$ cat src/rtl/pie_pkg.sv
// Shared types for the PIE forward-link frame sequencer: FSM states and error cause codes.
package pie_pkg;

  typedef enum logic [2:0] {
    IDLE,
    DELIM,
    DATA0,
    RTCAL,
    FIRST,
    DATA,
    HOLD
  } pie_state_t;

  localparam logic [1:0] ERR_DELIM = 2'd0;
  localparam logic [1:0] ERR_RTCAL = 2'd1;
  localparam logic [1:0] ERR_SYM   = 2'd2;
  localparam logic [1:0] ERR_OVF   = 2'd3;

endpackage

$ cat src/rtl/pie_edge_sync.sv
// PIE line synchronizer with registered rise/fall pulses; 3 cycles latency (4 with PIE_GLITCH_FILTER_EN).
// No backpressure: one pulse per synchronized edge; the optional majority filter rejects 1-cycle pulses.
module pie_edge_sync (
  input  logic clk,
  input  logic rst,
  input  logic in_pie,
  output logic rise,
  output logic fall
);

  logic s1, s2, line, line_d;

  always_ff @(posedge clk or negedge rst) begin
    if (!rst) begin
      s1 <= 1'b1;
      s2 <= 1'b1;
    end else begin
      s1 <= in_pie;
      s2 <= s1;
    end
  end

`ifdef PIE_GLITCH_FILTER_EN
  logic [1:0] hist;
  logic       filt;

  // 2-of-3 vote over the current and two previous synchronized samples
  always_ff @(posedge clk or negedge rst) begin
    if (!rst) begin
      hist <= 2'b11;
      filt <= 1'b1;
    end else begin
      hist <= {hist[0], s2};
      filt <= (s2 & hist[0]) | (s2 & hist[1]) | (hist[0] & hist[1]);
    end
  end

  assign line = filt;
`else
  assign line = s2;
`endif

  always_ff @(posedge clk or negedge rst) begin
    if (!rst) begin
      line_d <= 1'b1;
      rise   <= 1'b0;
      fall   <= 1'b0;
    end else begin
      line_d <= line;
      rise   <= line & ~line_d;
      fall   <= ~line & line_d;
    end
  end

endmodule

$ cat src/rtl/pie_frame_controller.sv
// PIE frame sequencer: calibrates on delimiter/data-0/RTcal/TRcal, decodes bits, frames ~2*RTcal after last edge.
// Frame held stable on frame_valid until frame_ready; line ignored while held. PIE_GLITCH_FILTER_EN adds input filter.
module pie_frame_controller
  import pie_pkg::*;
#(
  parameter int CNT_W     = 7,
  parameter int DELIM_MIN = 2,
  parameter int DELIM_MAX = 5,
  parameter int RTCAL_MIN = 12,
  parameter int RTCAL_MAX = 20,
  parameter int TRCAL_MAX = 64,
  parameter int MAX_BITS  = 32
) (
  input  logic                          clk,
  input  logic                          rst,
  input  logic                          in_pie,
  input  logic                          frame_ready,
  output logic                          frame_valid,
  output logic [MAX_BITS-1:0]           frame_data,
  output logic [$clog2(MAX_BITS+1)-1:0] frame_len,
  output logic [CNT_W-1:0]              frame_rtcal,
  output logic [CNT_W-1:0]              frame_trcal,
  output logic                          trcal_present,
  output logic                          busy,
  output logic                          err,
  output logic [1:0]                    err_code
);

  localparam int LEN_W = $clog2(MAX_BITS+1);
  localparam logic [CNT_W-1:0] CNT_MAX = '1;

  logic rise, fall;

  pie_edge_sync u_edge_sync (
    .clk    (clk),
    .rst    (rst),
    .in_pie (in_pie),
    .rise   (rise),
    .fall   (fall)
  );

  pie_state_t state, state_nxt;

  logic [CNT_W-1:0]    cnt, rtcal_r, pivot_r, trcal_r;
  logic                trcal_pres_r;
  logic [MAX_BITS-1:0] shreg;
  logic [LEN_W-1:0]    bitcnt;
  logic [CNT_W:0]      two_rtcal;
  logic                timeout, bit_val;
  logic                start, lat_rtcal, lat_trcal, shift_en, done, err_set;
  logic [1:0]          err_cause;

  // Saturation doubles as the timeout when 2*rtcal is beyond the counter range
  assign two_rtcal = {rtcal_r, 1'b0};
  assign timeout   = ({1'b0, cnt} >= two_rtcal) || (cnt == CNT_MAX);
  assign bit_val   = cnt > pivot_r;
  assign busy      = (state != IDLE) && (state != HOLD);

  // Length counter: restarts on every rising edge, and on the delimiter's falling edge
  always_ff @(posedge clk or negedge rst) begin
    if (!rst) begin
      cnt <= '0;
    end else if (rise || (state == IDLE && fall)) begin
      cnt <= CNT_W'(1);
    end else if (cnt != CNT_MAX) begin
      cnt <= cnt + CNT_W'(1);
    end
  end

  always_ff @(posedge clk or negedge rst) begin
    if (!rst) state <= IDLE;
    else      state <= state_nxt;
  end

  always_comb begin
    state_nxt = state;
    start     = 1'b0;
    lat_rtcal = 1'b0;
    lat_trcal = 1'b0;
    shift_en  = 1'b0;
    done      = 1'b0;
    err_set   = 1'b0;
    err_cause = ERR_DELIM;
    case (state)
      IDLE: if (fall) begin
        start     = 1'b1;
        state_nxt = DELIM;
      end
      DELIM: begin
        if (rise) begin
          if (cnt >= CNT_W'(DELIM_MIN) && cnt <= CNT_W'(DELIM_MAX)) begin
            state_nxt = DATA0;
          end else begin
            err_set = 1'b1; err_cause = ERR_DELIM; state_nxt = IDLE;
          end
        end else if (cnt > CNT_W'(DELIM_MAX)) begin
          err_set = 1'b1; err_cause = ERR_DELIM; state_nxt = IDLE;
        end
      end
      DATA0: if (rise) state_nxt = RTCAL;
      RTCAL: if (rise) begin
        if (cnt >= CNT_W'(RTCAL_MIN) && cnt <= CNT_W'(RTCAL_MAX)) begin
          lat_rtcal = 1'b1; state_nxt = FIRST;
        end else begin
          err_set = 1'b1; err_cause = ERR_RTCAL; state_nxt = IDLE;
        end
      end
      // Longer than RTcal here means TRcal; otherwise it is already the first data bit
      FIRST: begin
        if (rise) begin
          if (cnt > rtcal_r) begin
            if (cnt <= CNT_W'(TRCAL_MAX)) begin
              lat_trcal = 1'b1; state_nxt = DATA;
            end else begin
              err_set = 1'b1; err_cause = ERR_SYM; state_nxt = IDLE;
            end
          end else begin
            shift_en = 1'b1; state_nxt = DATA;
          end
        end else if (timeout) begin
          err_set = 1'b1; err_cause = ERR_SYM; state_nxt = IDLE;
        end
      end
      DATA: begin
        if (rise) begin
          if (cnt > rtcal_r) begin
            err_set = 1'b1; err_cause = ERR_SYM; state_nxt = IDLE;
          end else if (bitcnt == LEN_W'(MAX_BITS)) begin
            err_set = 1'b1; err_cause = ERR_OVF; state_nxt = IDLE;
          end else begin
            shift_en = 1'b1;
          end
        end else if (timeout) begin
          if (bitcnt == '0) begin
            err_set = 1'b1; err_cause = ERR_SYM; state_nxt = IDLE;
          end else begin
            done = 1'b1; state_nxt = HOLD;
          end
        end
      end
      HOLD: if (frame_valid && frame_ready) state_nxt = IDLE;
      default: state_nxt = IDLE;
    endcase
  end

  always_ff @(posedge clk or negedge rst) begin
    if (!rst) begin
      rtcal_r       <= '0;
      pivot_r       <= '0;
      trcal_r       <= '0;
      trcal_pres_r  <= 1'b0;
      shreg         <= '0;
      bitcnt        <= '0;
      err           <= 1'b0;
      err_code      <= 2'd0;
      frame_valid   <= 1'b0;
      frame_data    <= '0;
      frame_len     <= '0;
      frame_rtcal   <= '0;
      frame_trcal   <= '0;
      trcal_present <= 1'b0;
    end else begin
      if (start) begin
        trcal_r      <= '0;
        trcal_pres_r <= 1'b0;
        shreg        <= '0;
        bitcnt       <= '0;
      end
      if (lat_rtcal) begin
        rtcal_r <= cnt;
        pivot_r <= cnt >> 1;
      end
      if (lat_trcal) begin
        trcal_r      <= cnt;
        trcal_pres_r <= 1'b1;
      end
      if (shift_en) begin
        shreg  <= {shreg[MAX_BITS-2:0], bit_val};
        bitcnt <= bitcnt + LEN_W'(1);
      end
      err <= err_set;
      if (err_set) err_code <= err_cause;
      if (done) begin
        frame_valid   <= 1'b1;
        frame_data    <= shreg;
        frame_len     <= bitcnt;
        frame_rtcal   <= rtcal_r;
        frame_trcal   <= trcal_r;
        trcal_present <= trcal_pres_r;
      end else if (frame_valid && frame_ready) begin
        frame_valid <= 1'b0;
      end
    end
  end

endmodule

$ cat config.mk
export PLATFORM = asap7
export DESIGN_NAME = pie_frame_controller
export DESIGN_NICKNAME = d
export VERILOG_FILES = /design/src/rtl/pie_pkg.sv /design/src/rtl/pie_edge_sync.sv /design/src/rtl/pie_frame_controller.sv
export SDC_FILE = /design/constraint.sdc
export NUM_CORES = 1
export LEC_CHECK = 0
export BUFFER_PORTS_ARGS = -buffer_cell BUFx2_ASAP7_75t_R
export CORE_ASPECT_RATIO = 0.75
export CORE_MARGIN = 0.75
export CORE_UTILIZATION = 47
export CORNER = TC
export CTS_CLUSTER_SIZE = 10
export DETAILED_ROUTE_END_ITERATION = 7
export PLACE_DENSITY = 0.78
export SYNTH_ARGS = -nofsm -noshare
export SYNTH_HDL_FRONTEND = slang
export SYNTH_SLANG_ARGS = --single-unit
$ cat constraint.sdc
# times in ps, capacitances in fF
create_clock -name clk -period 670 [get_ports clk]
set_input_delay 100.5 -clock clk [delete_from_list [all_inputs] [get_ports clk]]
set_output_delay 100.5 -clock clk [all_outputs]
set_load 1 [all_outputs]
Word level (Yosys, flattened, before mapping)
Index checks and enable logic that the tools add are counted.

Multiplexer cells: 76. Reduce and logical (&&, ||, !) cells: 15. $lt $le $gt $ge: 9. Eq/ne operators: 18. Bitwise operators: 4. Add/subtract/negate cells: 2.

Operator list (count): $mux 32 (2); $mux 3 (16); $mux 1 (38); $mux 7 (4); $pmux 3 s7 (1); $mux 2 (10); $mux 6 (2); $eq 3x3->1 const B (3); $ne 3x2->1 const B (3); $ge 7x8->1 (1); $reduce_and 8->1 (1); $reduce_bool 2->1 (4); $add 7x1->7 const B (1); $eq 7x7->1 const B (1); $ge 7x2->1 const B (1); $ge 7x4->1 const B (1); $gt 7x3->1 const B (1); $gt 7x6->1 (1); $gt 7x7->1 (1); $le 7x3->1 const B (1); $le 7x5->1 const B (1); $le 7x7->1 const B (1); $ne 7x7->1 const B (1); $add 6x1->6 const B (1); other kinds (17) (27).

Register bits: 131. Input bits: 4. Logic and storage cells: 145. Output and inout bits: 58.

Longest topological paths before layout
Gate-level depths: netlist of the first run.

Depth after elaboration: 6. Depth in mapped cells: 10. Mapped depth without buffers: 7.

Cells and area by module
From an unflattened synthesis of the first run, not the netlist that was laid out.

Cells, all modules: 608. Area total of the unflattened synthesis: 91.737 um^2.

Modules (own cells, without submodules): pie_frame_controller (times used 1, cells an instance 596, area each 89.346 um^2); pie_edge_sync (times used 1, cells an instance 12, area each 2.391 um^2).

Worst setup path after synthesis of the first run
No wires, ideal clock.

Path type: flip-flop to flip-flop. Start: register rtcal_r[4]. End: register frame_rtcal[4]. Arrival time: 330.0 ps. Library setup time: 18.8 ps. Cell stages (with the launch flop): 9. Path slack: 321.2 ps. Cells stage by stage: DFFASRHQNx1 INVx1 OA222x2 OA211x2 OR3x1 AOI21x1 BUFx6f BUFx4f OA21x2.

Cells in the longest elaborated chain, start to end: 5.

Ends and longest elaborated chain: start, declared (RTL line pie_frame_controller.sv:44) `logic [CNT_W-1:0] cnt, rtcal_r, pivot_r, trcal_r;`; start signal, assigned (RTL line pie_frame_controller.sv:170) `rtcal_r <= cnt;`; $ge 7x8->1 (RTL line pie_frame_controller.sv:55) `assign timeout = ({1'b0, cnt} >= two_rtcal) || (cnt == CNT_MAX);`; $logic_or 1x1->1 (RTL line pie_frame_controller.sv:55); $mux 1 (RTL line pie_frame_controller.sv:133) `end else if (timeout) begin`; $mux 1 (RTL line pie_frame_controller.sv:125) `if (rise) begin`; $mux 1 (RTL line pie_frame_controller.sv:84) `case (state)`; end signal, assigned (RTL line pie_frame_controller.sv:187) `frame_rtcal <= rtcal_r;`; end, declared (RTL line pie_frame_controller.sv:21) `output logic [CNT_W-1:0] frame_rtcal,`.

Several ways; a longest one is shown, not always the timed one. A chain may end at the register's enable or synchronous reset.

Worst setup path after layout of the first run
Start: register cnt[3]. End: register bitcnt[4].

Cells in the longest elaborated chain, start to end: 5. Elaborated cells on any way between the ends: 8.

Ends and longest elaborated chain: start, declared (RTL line pie_frame_controller.sv:44); start signal, assigned (RTL line pie_frame_controller.sv:66) `cnt <= cnt + CNT_W'(1);`; $gt 7x7->1 (*) (RTL line pie_frame_controller.sv:111, pie_frame_controller.sv:126); $mux 1, on equally long branches (RTL line pie_frame_controller.sv:126, pie_frame_controller.sv:111); $mux 1, on equally long branches (RTL line pie_frame_controller.sv:125, pie_frame_controller.sv:110); $pmux 1 s2 (*) (RTL line pie_frame_controller.sv:84); $mux 6 or $reduce_bool 2->1 (tied branches); end signal, assigned (RTL line pie_frame_controller.sv:179) `bitcnt <= bitcnt + LEN_W'(1);`; end, declared (RTL line pie_frame_controller.sv:47) `logic [LEN_W-1:0] bitcnt;`.

Every way passes the cells marked *; elsewhere a longest branch is shown, timed or not.

==> results.cfg, run 1 <==
[logic_synthesis]
ys_types = 37
netlist_area_um2 = 92.6
synth_simple_gate_area_share_pct = 18.1
synth-seq-cells = 125
avgSynthCellArea_um2 = 0.151
synth-compound-area-share_pct = 21.2
synth-adder-area-share_pct = 0.283
postSynthCellCount = 613
synthArstFlopShare_pct = 100
yosysWarnings = 1
ys.flop_type = DFFASRHQNx1
synth_comb_area_leader = compound AO/OA/AOI/OAI gates
ys_seq_area_share_pct = 51.2
synthXorXnorAreaFrac_pct = 1.39

[worst_setup_path]
startpoint_type = register
cp_max_fo = 37
required_ps = 732
crit_slowest_cell = DFFASRHQNx1
cp_cell_sequence = INVx1 -> OA211x2 -> OR4x1 -> AO21x1 -> AO21x2 -> OAI21x1 -> OA31x2
end_kind = register
critPathArrivalTime_ps = 522
crit_path_max_incr_delay_ps = 96
critical_path_class = reg2reg

[sta]
rsz0062_at_grt = no
fin_crit_sh_pct = 68.6
max_freq_ghz = 2.18
clock_skew_ps = 4.97
slew_viol_final = 0
tightest_slew_ps = 211
finalSetupViolations = 0
min_period_ps = 460
max-slew-margin-rel_pct = 34.2
hold_viol = 0
tns_ps = 0

[cells_and_area]
fin_nets = 784
final_util_pct = 55.4
fin_cells = 879
layout-drive-gt1-share_pct = 27.9
insertedDiodeCount = 0
syn2layout_area_growth_pct = 15.1

[die]
die_h_um = 13.7
initial_core_util_pct = 48.1
die_area_um2 = 242
io_pins = 62
row_count = 44
coreArea_um2 = 192
die_x_um = 17.7

[global_route]
grt_pass1_vias = 5407
track_usage_pct = 8.58
grt_overflow = 0
grt_pass1_wl_um = 2660
grt_max_degree = 93

[power]
swShare_pct = 34.5
intPower_mw = 0.547
p_per_area_mw_per_mm2 = 7830
seqPwrFrac_pct = 35.6
pwr-share-clk_pct = 25.3
leakage_nw = 75.3
power_frac_comb_pct = 39.1
irDropWorstVdd_uv = 3170
p_sw_mw = 0.288

[drt]
route.detailed.drc = 0
drt_wl_total_um = 1630
wl_per_cell_um = 1.85
drtIter0Drc = 212
dr.pass1.iters = 4
vias = 6125
vias_per_cell = 6.97
ant_nets = 0

[clocking]
cts_buffers = 17
postCtsSetupRepairBufs = 0
root_buffer = BUFx4
cts_tree = done
htreeDepth = 4
clock_latency_ps = 83
ctsHoldBuffers = 0
clk_pin_slew_ps = 14
cts_resized = 0
cts_buffer_depth = 2
clock-sinks = 125

[place]
place_congestion = 0.552
dp.cells = 849
portBuffers = 61
post-dp-hpwl_um = 1100

[hold_path]
hp-class = in2reg

[run_status]
outcome = completed

[job]
maxCapViolCount = 0
==> stage by stage <==
step                total power [mW]  cell area (um2)  worst slack [ps]  hold slack [ps]
detailed placement             0.626              102               215             48.7
finish                         0.835              107               210             20.2
floorplan                      0.558             98.0               321             46.6
global placement               0.623              102               221             47.0
global route                   0.865              107               196             14.5
CTS                            0.838              107               211             17.9
==> cell type report <==
type | instances | area, um2
timing repair buffer | 65 | 4.93
tie | 125 | 5.47
tap | 88 | 2.57
multi-input combinational | 360 | 37.9
clock inverter | 6 | 0.467
sequential | 125 | 47.4
clock buffer | 24 | 4.08
inverter | 86 | 3.76
fill | 990 | 85.9
==> layout by cell type, fill, tap and decap left out, types with 7 or more instances in the layout <==
cell type / instances
AOI21x1: 7
OR3x1: 58
AND3x1: 10
AND2x2: 17
TIEHIx1: 125
OA21x2: 65
INVx1: 86
NAND2x1: 65
OA211x2: 12
OR2x2: 7
AO21x1: 14
BUFx10: 16
DFFASRHQNx1: 125
XNOR2x2: 8
BUFx2: 65
NOR2x1: 8
OAI21x1: 47
==> kinds of logic after synthesis <==
| logic type | after synthesis |
|---|---|
| DFF | 125 |
| adders and majority gates | 2 |
| and+or+nand+nor | 183 |
| buffers and inverters | 127 |
| other | 1 |
| AOI/OAI and AO/OA | 167 |
| xor gates and xnor gates | 8 |
==> cells in the mapped netlist, types with 6 or more instances <==
library cell	instances	share of area (%)
DFFASRHQNx1	125	51
INVx1	86	4.1
NAND2x1	65	6.1
OA21x2	65	7.2
OR3x1	58	5.5
OAI21x1	47	5.9
BUFx2	24	1.9
AND2x2	17	1.6
AO21x1	15	1.4
OA211x2	12	1.5
BUFx3	11	1.0
AND3x1	10	0.94
NOR2x1	8	0.76
XNOR2x2	8	1.4
AOI21x1	7	0.88
OR2x2	7	0.66
AND4x1	6	0.66
AO31x2	6	1.5
==> registers in the layout, summed over array words and instances (netlist names), 3 cells and up <==
name	count
frame_len	6
trcal_r	7
shreg	32
frame_data	32
bitcnt	6
state	3
frame_rtcal	7
cnt	7
rtcal_r	7
frame_trcal	7
==> routing by layer <==
layer / wire length (um) / GRT usage, % / vias to the layer above
M7: 0 / 0 / -
M6: 0 / 0 / 0
M5: 34 / 2.23 / 0
M4: 174 / 2.80 / 51
M3: 757 / 15.3 / 403
M2: 659 / 21.9 / 3435
M1: - / - / 2236
==> power groups by stage <==
stage,sequential (mW),combinational (mW),clock (mW)
after floorplan,0.280,0.278,0
after global placement,0.299,0.324,0
final,0.297,0.327,0.211
after detailed placement,0.300,0.326,0
after CTS,0.297,0.328,0.213
after global routing,0.300,0.344,0.221
==> critical path: cells and delay by family, from the launching register on <==
family                 cells  cell delay [ps]
AO/OA/AOI/OAI              5              253
flip-flops                 1               96
buffers and inverters      1               39
AND/OR/NAND/NOR            1               38
==> path summary, 6_finish.rpt <==
kind | startpoint | endpoint | slack, ps | cells after the start
setup / recovery | cnt[3]$_DFFE_PN0P_ | bitcnt[4]$_DFFE_PN0P_ | 210 | 7
hold / removal | in_pie | u_edge_sync.s1$_DFF_PN1_ | 20 | 1
setup reg to reg | cnt[3]$_DFFE_PN0P_ | bitcnt[4]$_DFFE_PN0P_ | 210 | 7
hold reg to reg | u_edge_sync.s1$_DFF_PN1_ | u_edge_sync.line$_DFF_PN1_ | 48 | 1
max in group asynchronous | rst | frame_trcal[4]$_DFFE_PN0P_ | 514 | 2
min in group asynchronous | rst | frame_data[8]$_DFFE_PN0P_ | 26 | 1
No activity file was read; power rests on OpenSTA's default activity.
==> run 2: changes to the inputs <==
--- a/config.mk
+++ b/config.mk
@@ -5,6 +5,7 @@
 export SDC_FILE = /design/constraint.sdc
 export NUM_CORES = 1
 export LEC_CHECK = 0
+export ABC_AREA = 1
 export BUFFER_PORTS_ARGS = -buffer_cell BUFx2_ASAP7_75t_R
 export CORE_ASPECT_RATIO = 0.75
 export CORE_MARGIN = 0.75
==> constraint.sdc (replaced) <==
# times in ps, capacitances in fF
create_clock -name clk -period 470 [get_ports clk]
set_input_delay 70.5 -clock clk [delete_from_list [all_inputs] [get_ports clk]]
set_output_delay 70.5 -clock clk [all_outputs]
set_load 1 [all_outputs]
==> results.cfg, run 2 <==
[run_status]
outcome = completed

[power]
pwr-share-clk_pct = 44.6
irDropWorstVdd_uv = 2980
intPower_mw = 0.458
power_frac_comb_pct = 26.2
leakage_nw = 84.8
p_sw_mw = 0.301
seqPwrFrac_pct = 29.3
power_mw = 0.758
swShare_pct = 39.6
p_per_area_mw_per_mm2 = 6910

[die]
row_count = 45
die_h_um = 13.8
initial_core_util_pct = 47.7
io_pins = 62
coreArea_um2 = 198
die_x_um = 17.9
die_area_um2 = 246

[sta]
hold_viol = 0
clock_skew_ps = 6.41
finalSetupViolations = 0
tns_ps = 0
rsz0062_at_grt = no
min_period_ps = 402
fin_crit_sh_pct = 85.6
slew_viol_final = 0
max-slew-margin-rel_pct = 27.0
tightest_slew_ps = 234
max_freq_ghz = 2.49

[logic_synthesis]
ys_seq_area_share_pct = 50.2
postSynthCellCount = 660
synthArstFlopShare_pct = 100
yosysTopAreaCell = DFFASRHQNx1
synth_most_common_cell = INVx1
avgSynthCellArea_um2 = 0.143
ys.flop_type = DFFASRHQNx1
synth_top_area_share_pct = 50.2
synth-seq-cells = 125
yosys-top-cells-count = 128 x INVx1, 125 x DFFASRHQNx1, 81 x NOR2x1
ys_types = 37
yosysWarnings = 1
synth_area_leaders = DFFASRHQNx1 50%, NOR2x1 7.5%, NAND2x1 6.4%
netlist_area_um2 = 94.4

[global_route]
grt_overflow = 0
grt_max_degree = 67
grt_pass1_vias = 5288
track_usage_pct = 8.12
grt_pass1_wl_um = 2610

[clocking]
cts_buffer_depth = 2
cts_tree = done
htreeDepth = 4
cts_resized = 0
clk_pin_slew_ps = 17
clock_latency_ps = 84
root_buffer = BUFx4
cts_buffers = 17
clock-sinks = 125

[worst_setup_path]
cp_max_fo = 63
crit_path_max_incr_delay_ps = 96
r2r_slack_ps = 68
startpoint_type = register
required_ps = 533
cp_cell_sequence = NOR2x1 -> NAND2x1 -> NOR2x2 -> NAND2x2 -> NAND2x2 -> NOR2x2 -> NOR2x2 -> BUFx6f -> NAND2x1 -> OA21x2
crit_top_cell = NOR2x2
end_kind = register
crit_slowest_cell = DFFASRHQNx1
critPathArrivalTime_ps = 465
critical_path_class = reg2reg

[place]
post-dp-hpwl_um = 1140
dp.cells = 911
portBuffers = 61
place_congestion = 0.553

[drt]
wl_per_cell_um = 1.66
dr.pass1.iters = 3
wl_m3_um = 695
wl_m4_um = 169
top_layer = M5
vias_per_cell = 6.30
ant_nets = 0
wl_m2_um = 679
drt_wl_total_um = 1570
vias = 5950
drtIter0Drc = 154
route.detailed.drc = 0

[job]
maxCapViolCount = 0

[cells_and_area]
layout_common_cells = 128 x INVx1, 125 x DFFASRHQNx1, 125 x TIEHIx1
layout-drive-gt1-share_pct = 17.8
syn2layout_area_growth_pct = 16.2
largest_registers = frame_data x32, shreg x32
insertedDiodeCount = 0
fin_nets = 845
final_common_cell = INVx1
fin_cells = 944
final_util_pct = 55.4

[hold_path]
hp-class = in2reg
==> run 2: changes by cell type after synthesis, sizes merged, moves of 10 or more <==
cell,before,now
AO21,15,66
BUF,41,30
INV,86,133
NOR2,8,86
OA21,65,8
OA211,12,2
OR3,58,2
==> run 2: through the flow <==
stage | cell area (um2) | hold WS (ps) | setup WS, ps
6_report | 110 | 7.19 | 67.7
3_5_place_dp | 104 | 47.6 | 79.0
5_1_grt | 110 | 2.47 | 52.9
4_1_cts | 110 | 5.70 | 75.7
3_3_place_gp | 104 | 46.8 | 87.2
2_1_floorplan | 99.8 | 43.8 | 130
==> run 2: worst max-delay path: cells and delay by family (launching register included) <==
family,cells,cell delay [ps]
AND/OR/NAND/NOR,8,199
AO/OA/AOI/OAI,1,25
flip-flops,1,96
buffers and inverters,1,41
==> run 2: kinds of logic after synthesis <==
family / share of synthesized area (%)
AOI/OAI and AO/OA: 17.7
xor gates and xnor gates: 1.70
buffers and inverters: 10.1
and+or+nand+nor: 20.2
other: 0.0463
DFF: 50.2
adders and majority gates: 0.139
==> run 2: cell type report <==
type	count	area, um2
multi-input cells	371	37.5
clock inverters	12	1.44
repair buffers	68	5.35
inverters	133	5.96
tie cells	125	5.47
well taps	90	2.62
fillers	1021	88.4
flip-flops and latches	125	47.4
clock buffers	20	3.98
==> run 2: timing repair <==
item,CTS,global route
setup buffers,0,0
hold buffers,1,0
hold endpoints to repair,1,0
endpoints found under the setup margin,0,0
==> run 2: routing by layer <==
layer | track usage (%) | up-vias
M1 | - | 2272
M2 | 21.8 | 3315
M3 | 14.1 | 333
M4 | 2.97 | 30
M5 | 1.39 | 0
M6 | 0 | 0
M7 | 0 | -
==> run 2: path summary, 6_finish.rpt <==
kind | startpoint | to | cells after the start
worst max-delay path | cnt[1]$_DFFE_PN0P_ | frame_len[1]$_DFFE_PN0P_ | 10
worst min-delay path | in_pie | u_edge_sync.s1$_DFF_PN1_ | 2
worst max register to register | cnt[1]$_DFFE_PN0P_ | frame_len[1]$_DFFE_PN0P_ | 10
worst min register to register | u_edge_sync.s1$_DFF_PN1_ | u_edge_sync.line$_DFF_PN1_ | 1
max in group asynchronous | rst | shreg[8]$_DFFE_PN0P_ | 2
min in group asynchronous | rst | frame_rtcal[6]$_DFFE_PN0P_ | 1
==> run 2: power groups by stage <==
stage               Combinational (mW)  Clock [mW]  Sequential, mW
floorplan                        0.200           0           0.211
global placement                 0.197           0           0.226
detailed placement               0.198           0           0.227
CTS                              0.198       0.341           0.222
global route                     0.210       0.353           0.223
finish                           0.198       0.338           0.222
==> run 3: changes to the inputs <==
--- a/config.mk
+++ b/config.mk
@@ -14,6 +14,7 @@
 export CTS_CLUSTER_SIZE = 10
 export DETAILED_ROUTE_END_ITERATION = 7
 export PLACE_DENSITY = 0.78
+export RECOVER_POWER = 25
 export SYNTH_ARGS = -nofsm -noshare
 export SYNTH_HDL_FRONTEND = slang
 export SYNTH_SLANG_ARGS = --single-unit
==> results.cfg, run 3 (same netlist as run 2, synthesis figures left out) <==
[drt]
ant_nets = 0
vias = 5951
drtIter0Drc = 154
dr.pass1.iters = 3
vias_per_cell = 6.30
route.detailed.drc = 0
drt_wl_total_um = 1570
wl_per_cell_um = 1.66

[clocking]
cts_tree = done
cts_buffer_depth = 2
root_buffer = BUFx4
clock-sinks = 125
clock_latency_ps = 84
postCtsSetupRepairBufs = 0
cts_buffers = 17
htreeDepth = 4
clk_pin_slew_ps = 17

[cells_and_area]
fin_area_um2 = 110
fin_nets = 845
final_util_pct = 55.3
syn2layout_area_growth_pct = 16.2
final_common_cell = INVx1
largest_registers = frame_data x32, shreg x32
insertedDiodeCount = 0
layout-drive-gt1-share_pct = 17.8
fillCellCount = 1020
layout_common_cells = 128 x INVx1, 125 x DFFASRHQNx1, 125 x TIEHIx1
fin_cells = 944

[job]
maxCapViolCount = 0

[die]
io_pins = 62
die_h_um = 13.8
die_x_um = 17.9
coreArea_um2 = 198
initial_core_util_pct = 47.7
die_area_um2 = 246
row_count = 45

[global_route]
m4_usage_pct = 2.97
track_usage_pct = 8.12
use_m2_pct = 21.8
gr-max-usage-layer = M2
grt_use_m3_pct = 14.1
grt_pass1_wl_um = 2610
grt_overflow = 0
grt_pass1_vias = 5288
grt_max_degree = 67

[worst_setup_path]
critPathArrivalTime_ps = 465
critical_path_class = reg2reg
end_kind = register
required_ps = 533
startpoint_type = register
cp_max_fo = 63

[sta]
fin_crit_sh_pct = 85.6
rsz0062_at_grt = no
tightest_slew_ps = 320
slew_viol_final = 0
finalSetupViolations = 0
max_freq_ghz = 2.49
max-slew-margin-rel_pct = 0.0421
hold_viol = 0
hold_slack_ps = 7.19
tns_ps = 0
setup_ws_ps = 67.7
clock_skew_ps = 6.41
min_period_ps = 402

[place]
portBuffers = 61
dp_slack_ps = 79.0
dp.cells = 911
place_congestion = 0.553
post_dp_cell_area_um2 = 104
post-dp-hpwl_um = 1140

[power]
leakage_nw = 84.8
irDropWorstVdd_uv = 2980
power_mw = 0.758
p_per_area_mw_per_mm2 = 6910

[hold_path]
hp-class = in2reg

[run_status]
outcome = completed
## run 3: what timing repair did
item,in CTS,in global routing
endpoints found under the hold margin,1,0
hold buffers,1,0
resized for setup,0,0
## run 3: critical path, cell delays in order, from the launching register on
cell and delay [ps]:
DFFASRHQNx1 96, NOR2x1 39, NAND2x1 33, NOR2x2 22, NAND2x2 26, NAND2x2 19, NOR2x2 17, NOR2x2 20
BUFx6f 41, NAND2x1 26, OA21x2 25
## run 3: worst paths after layout
path | slack (ps) | start | depth (start not counted) | endpoint
setup / recovery | 68 | cnt[1]$_DFFE_PN0P_ | 10 | frame_len[1]$_DFFE_PN0P_
hold / removal | 7 | in_pie | 2 | u_edge_sync.s1$_DFF_PN1_
setup reg to reg | 68 | cnt[1]$_DFFE_PN0P_ | 10 | frame_len[1]$_DFFE_PN0P_
hold reg to reg | 43 | u_edge_sync.s1$_DFF_PN1_ | 1 | u_edge_sync.line$_DFF_PN1_
max in group asynchronous | 265 | rst | 2 | shreg[8]$_DFFE_PN0P_
min in group asynchronous | 42 | rst | 1 | frame_rtcal[6]$_DFFE_PN0P_
## run 3: final cells by class
type	count	area (um2)	share of cell area (%)
clock inverter	12	1.44	1.32
timing repair buffer	68	5.32	4.85
tie	125	5.47	4.99
tap	90	2.62	2.39
sequential	125	47.4	43.2
inverter	133	5.96	5.44
clock buffer	20	3.98	3.63
multi-input combinational	371	37.5	34.2
## run 3: metal layers
layer / up-vias / wire, um
M6: 0 / 0
M3: 333 / 695
M2: 3316 / 679
M1: 2272 / -
M4: 30 / 169
M7: - / 0
M5: 0 / 20
## run 3: power breakdown
part / internal, mW / leakage [nW] / switching [mW]
sequential: 0.198 / 17.8 / 0.0241
clock: 0.191 / 7.50 / 0.147
combinational: 0.0693 / 59.4 / 0.129
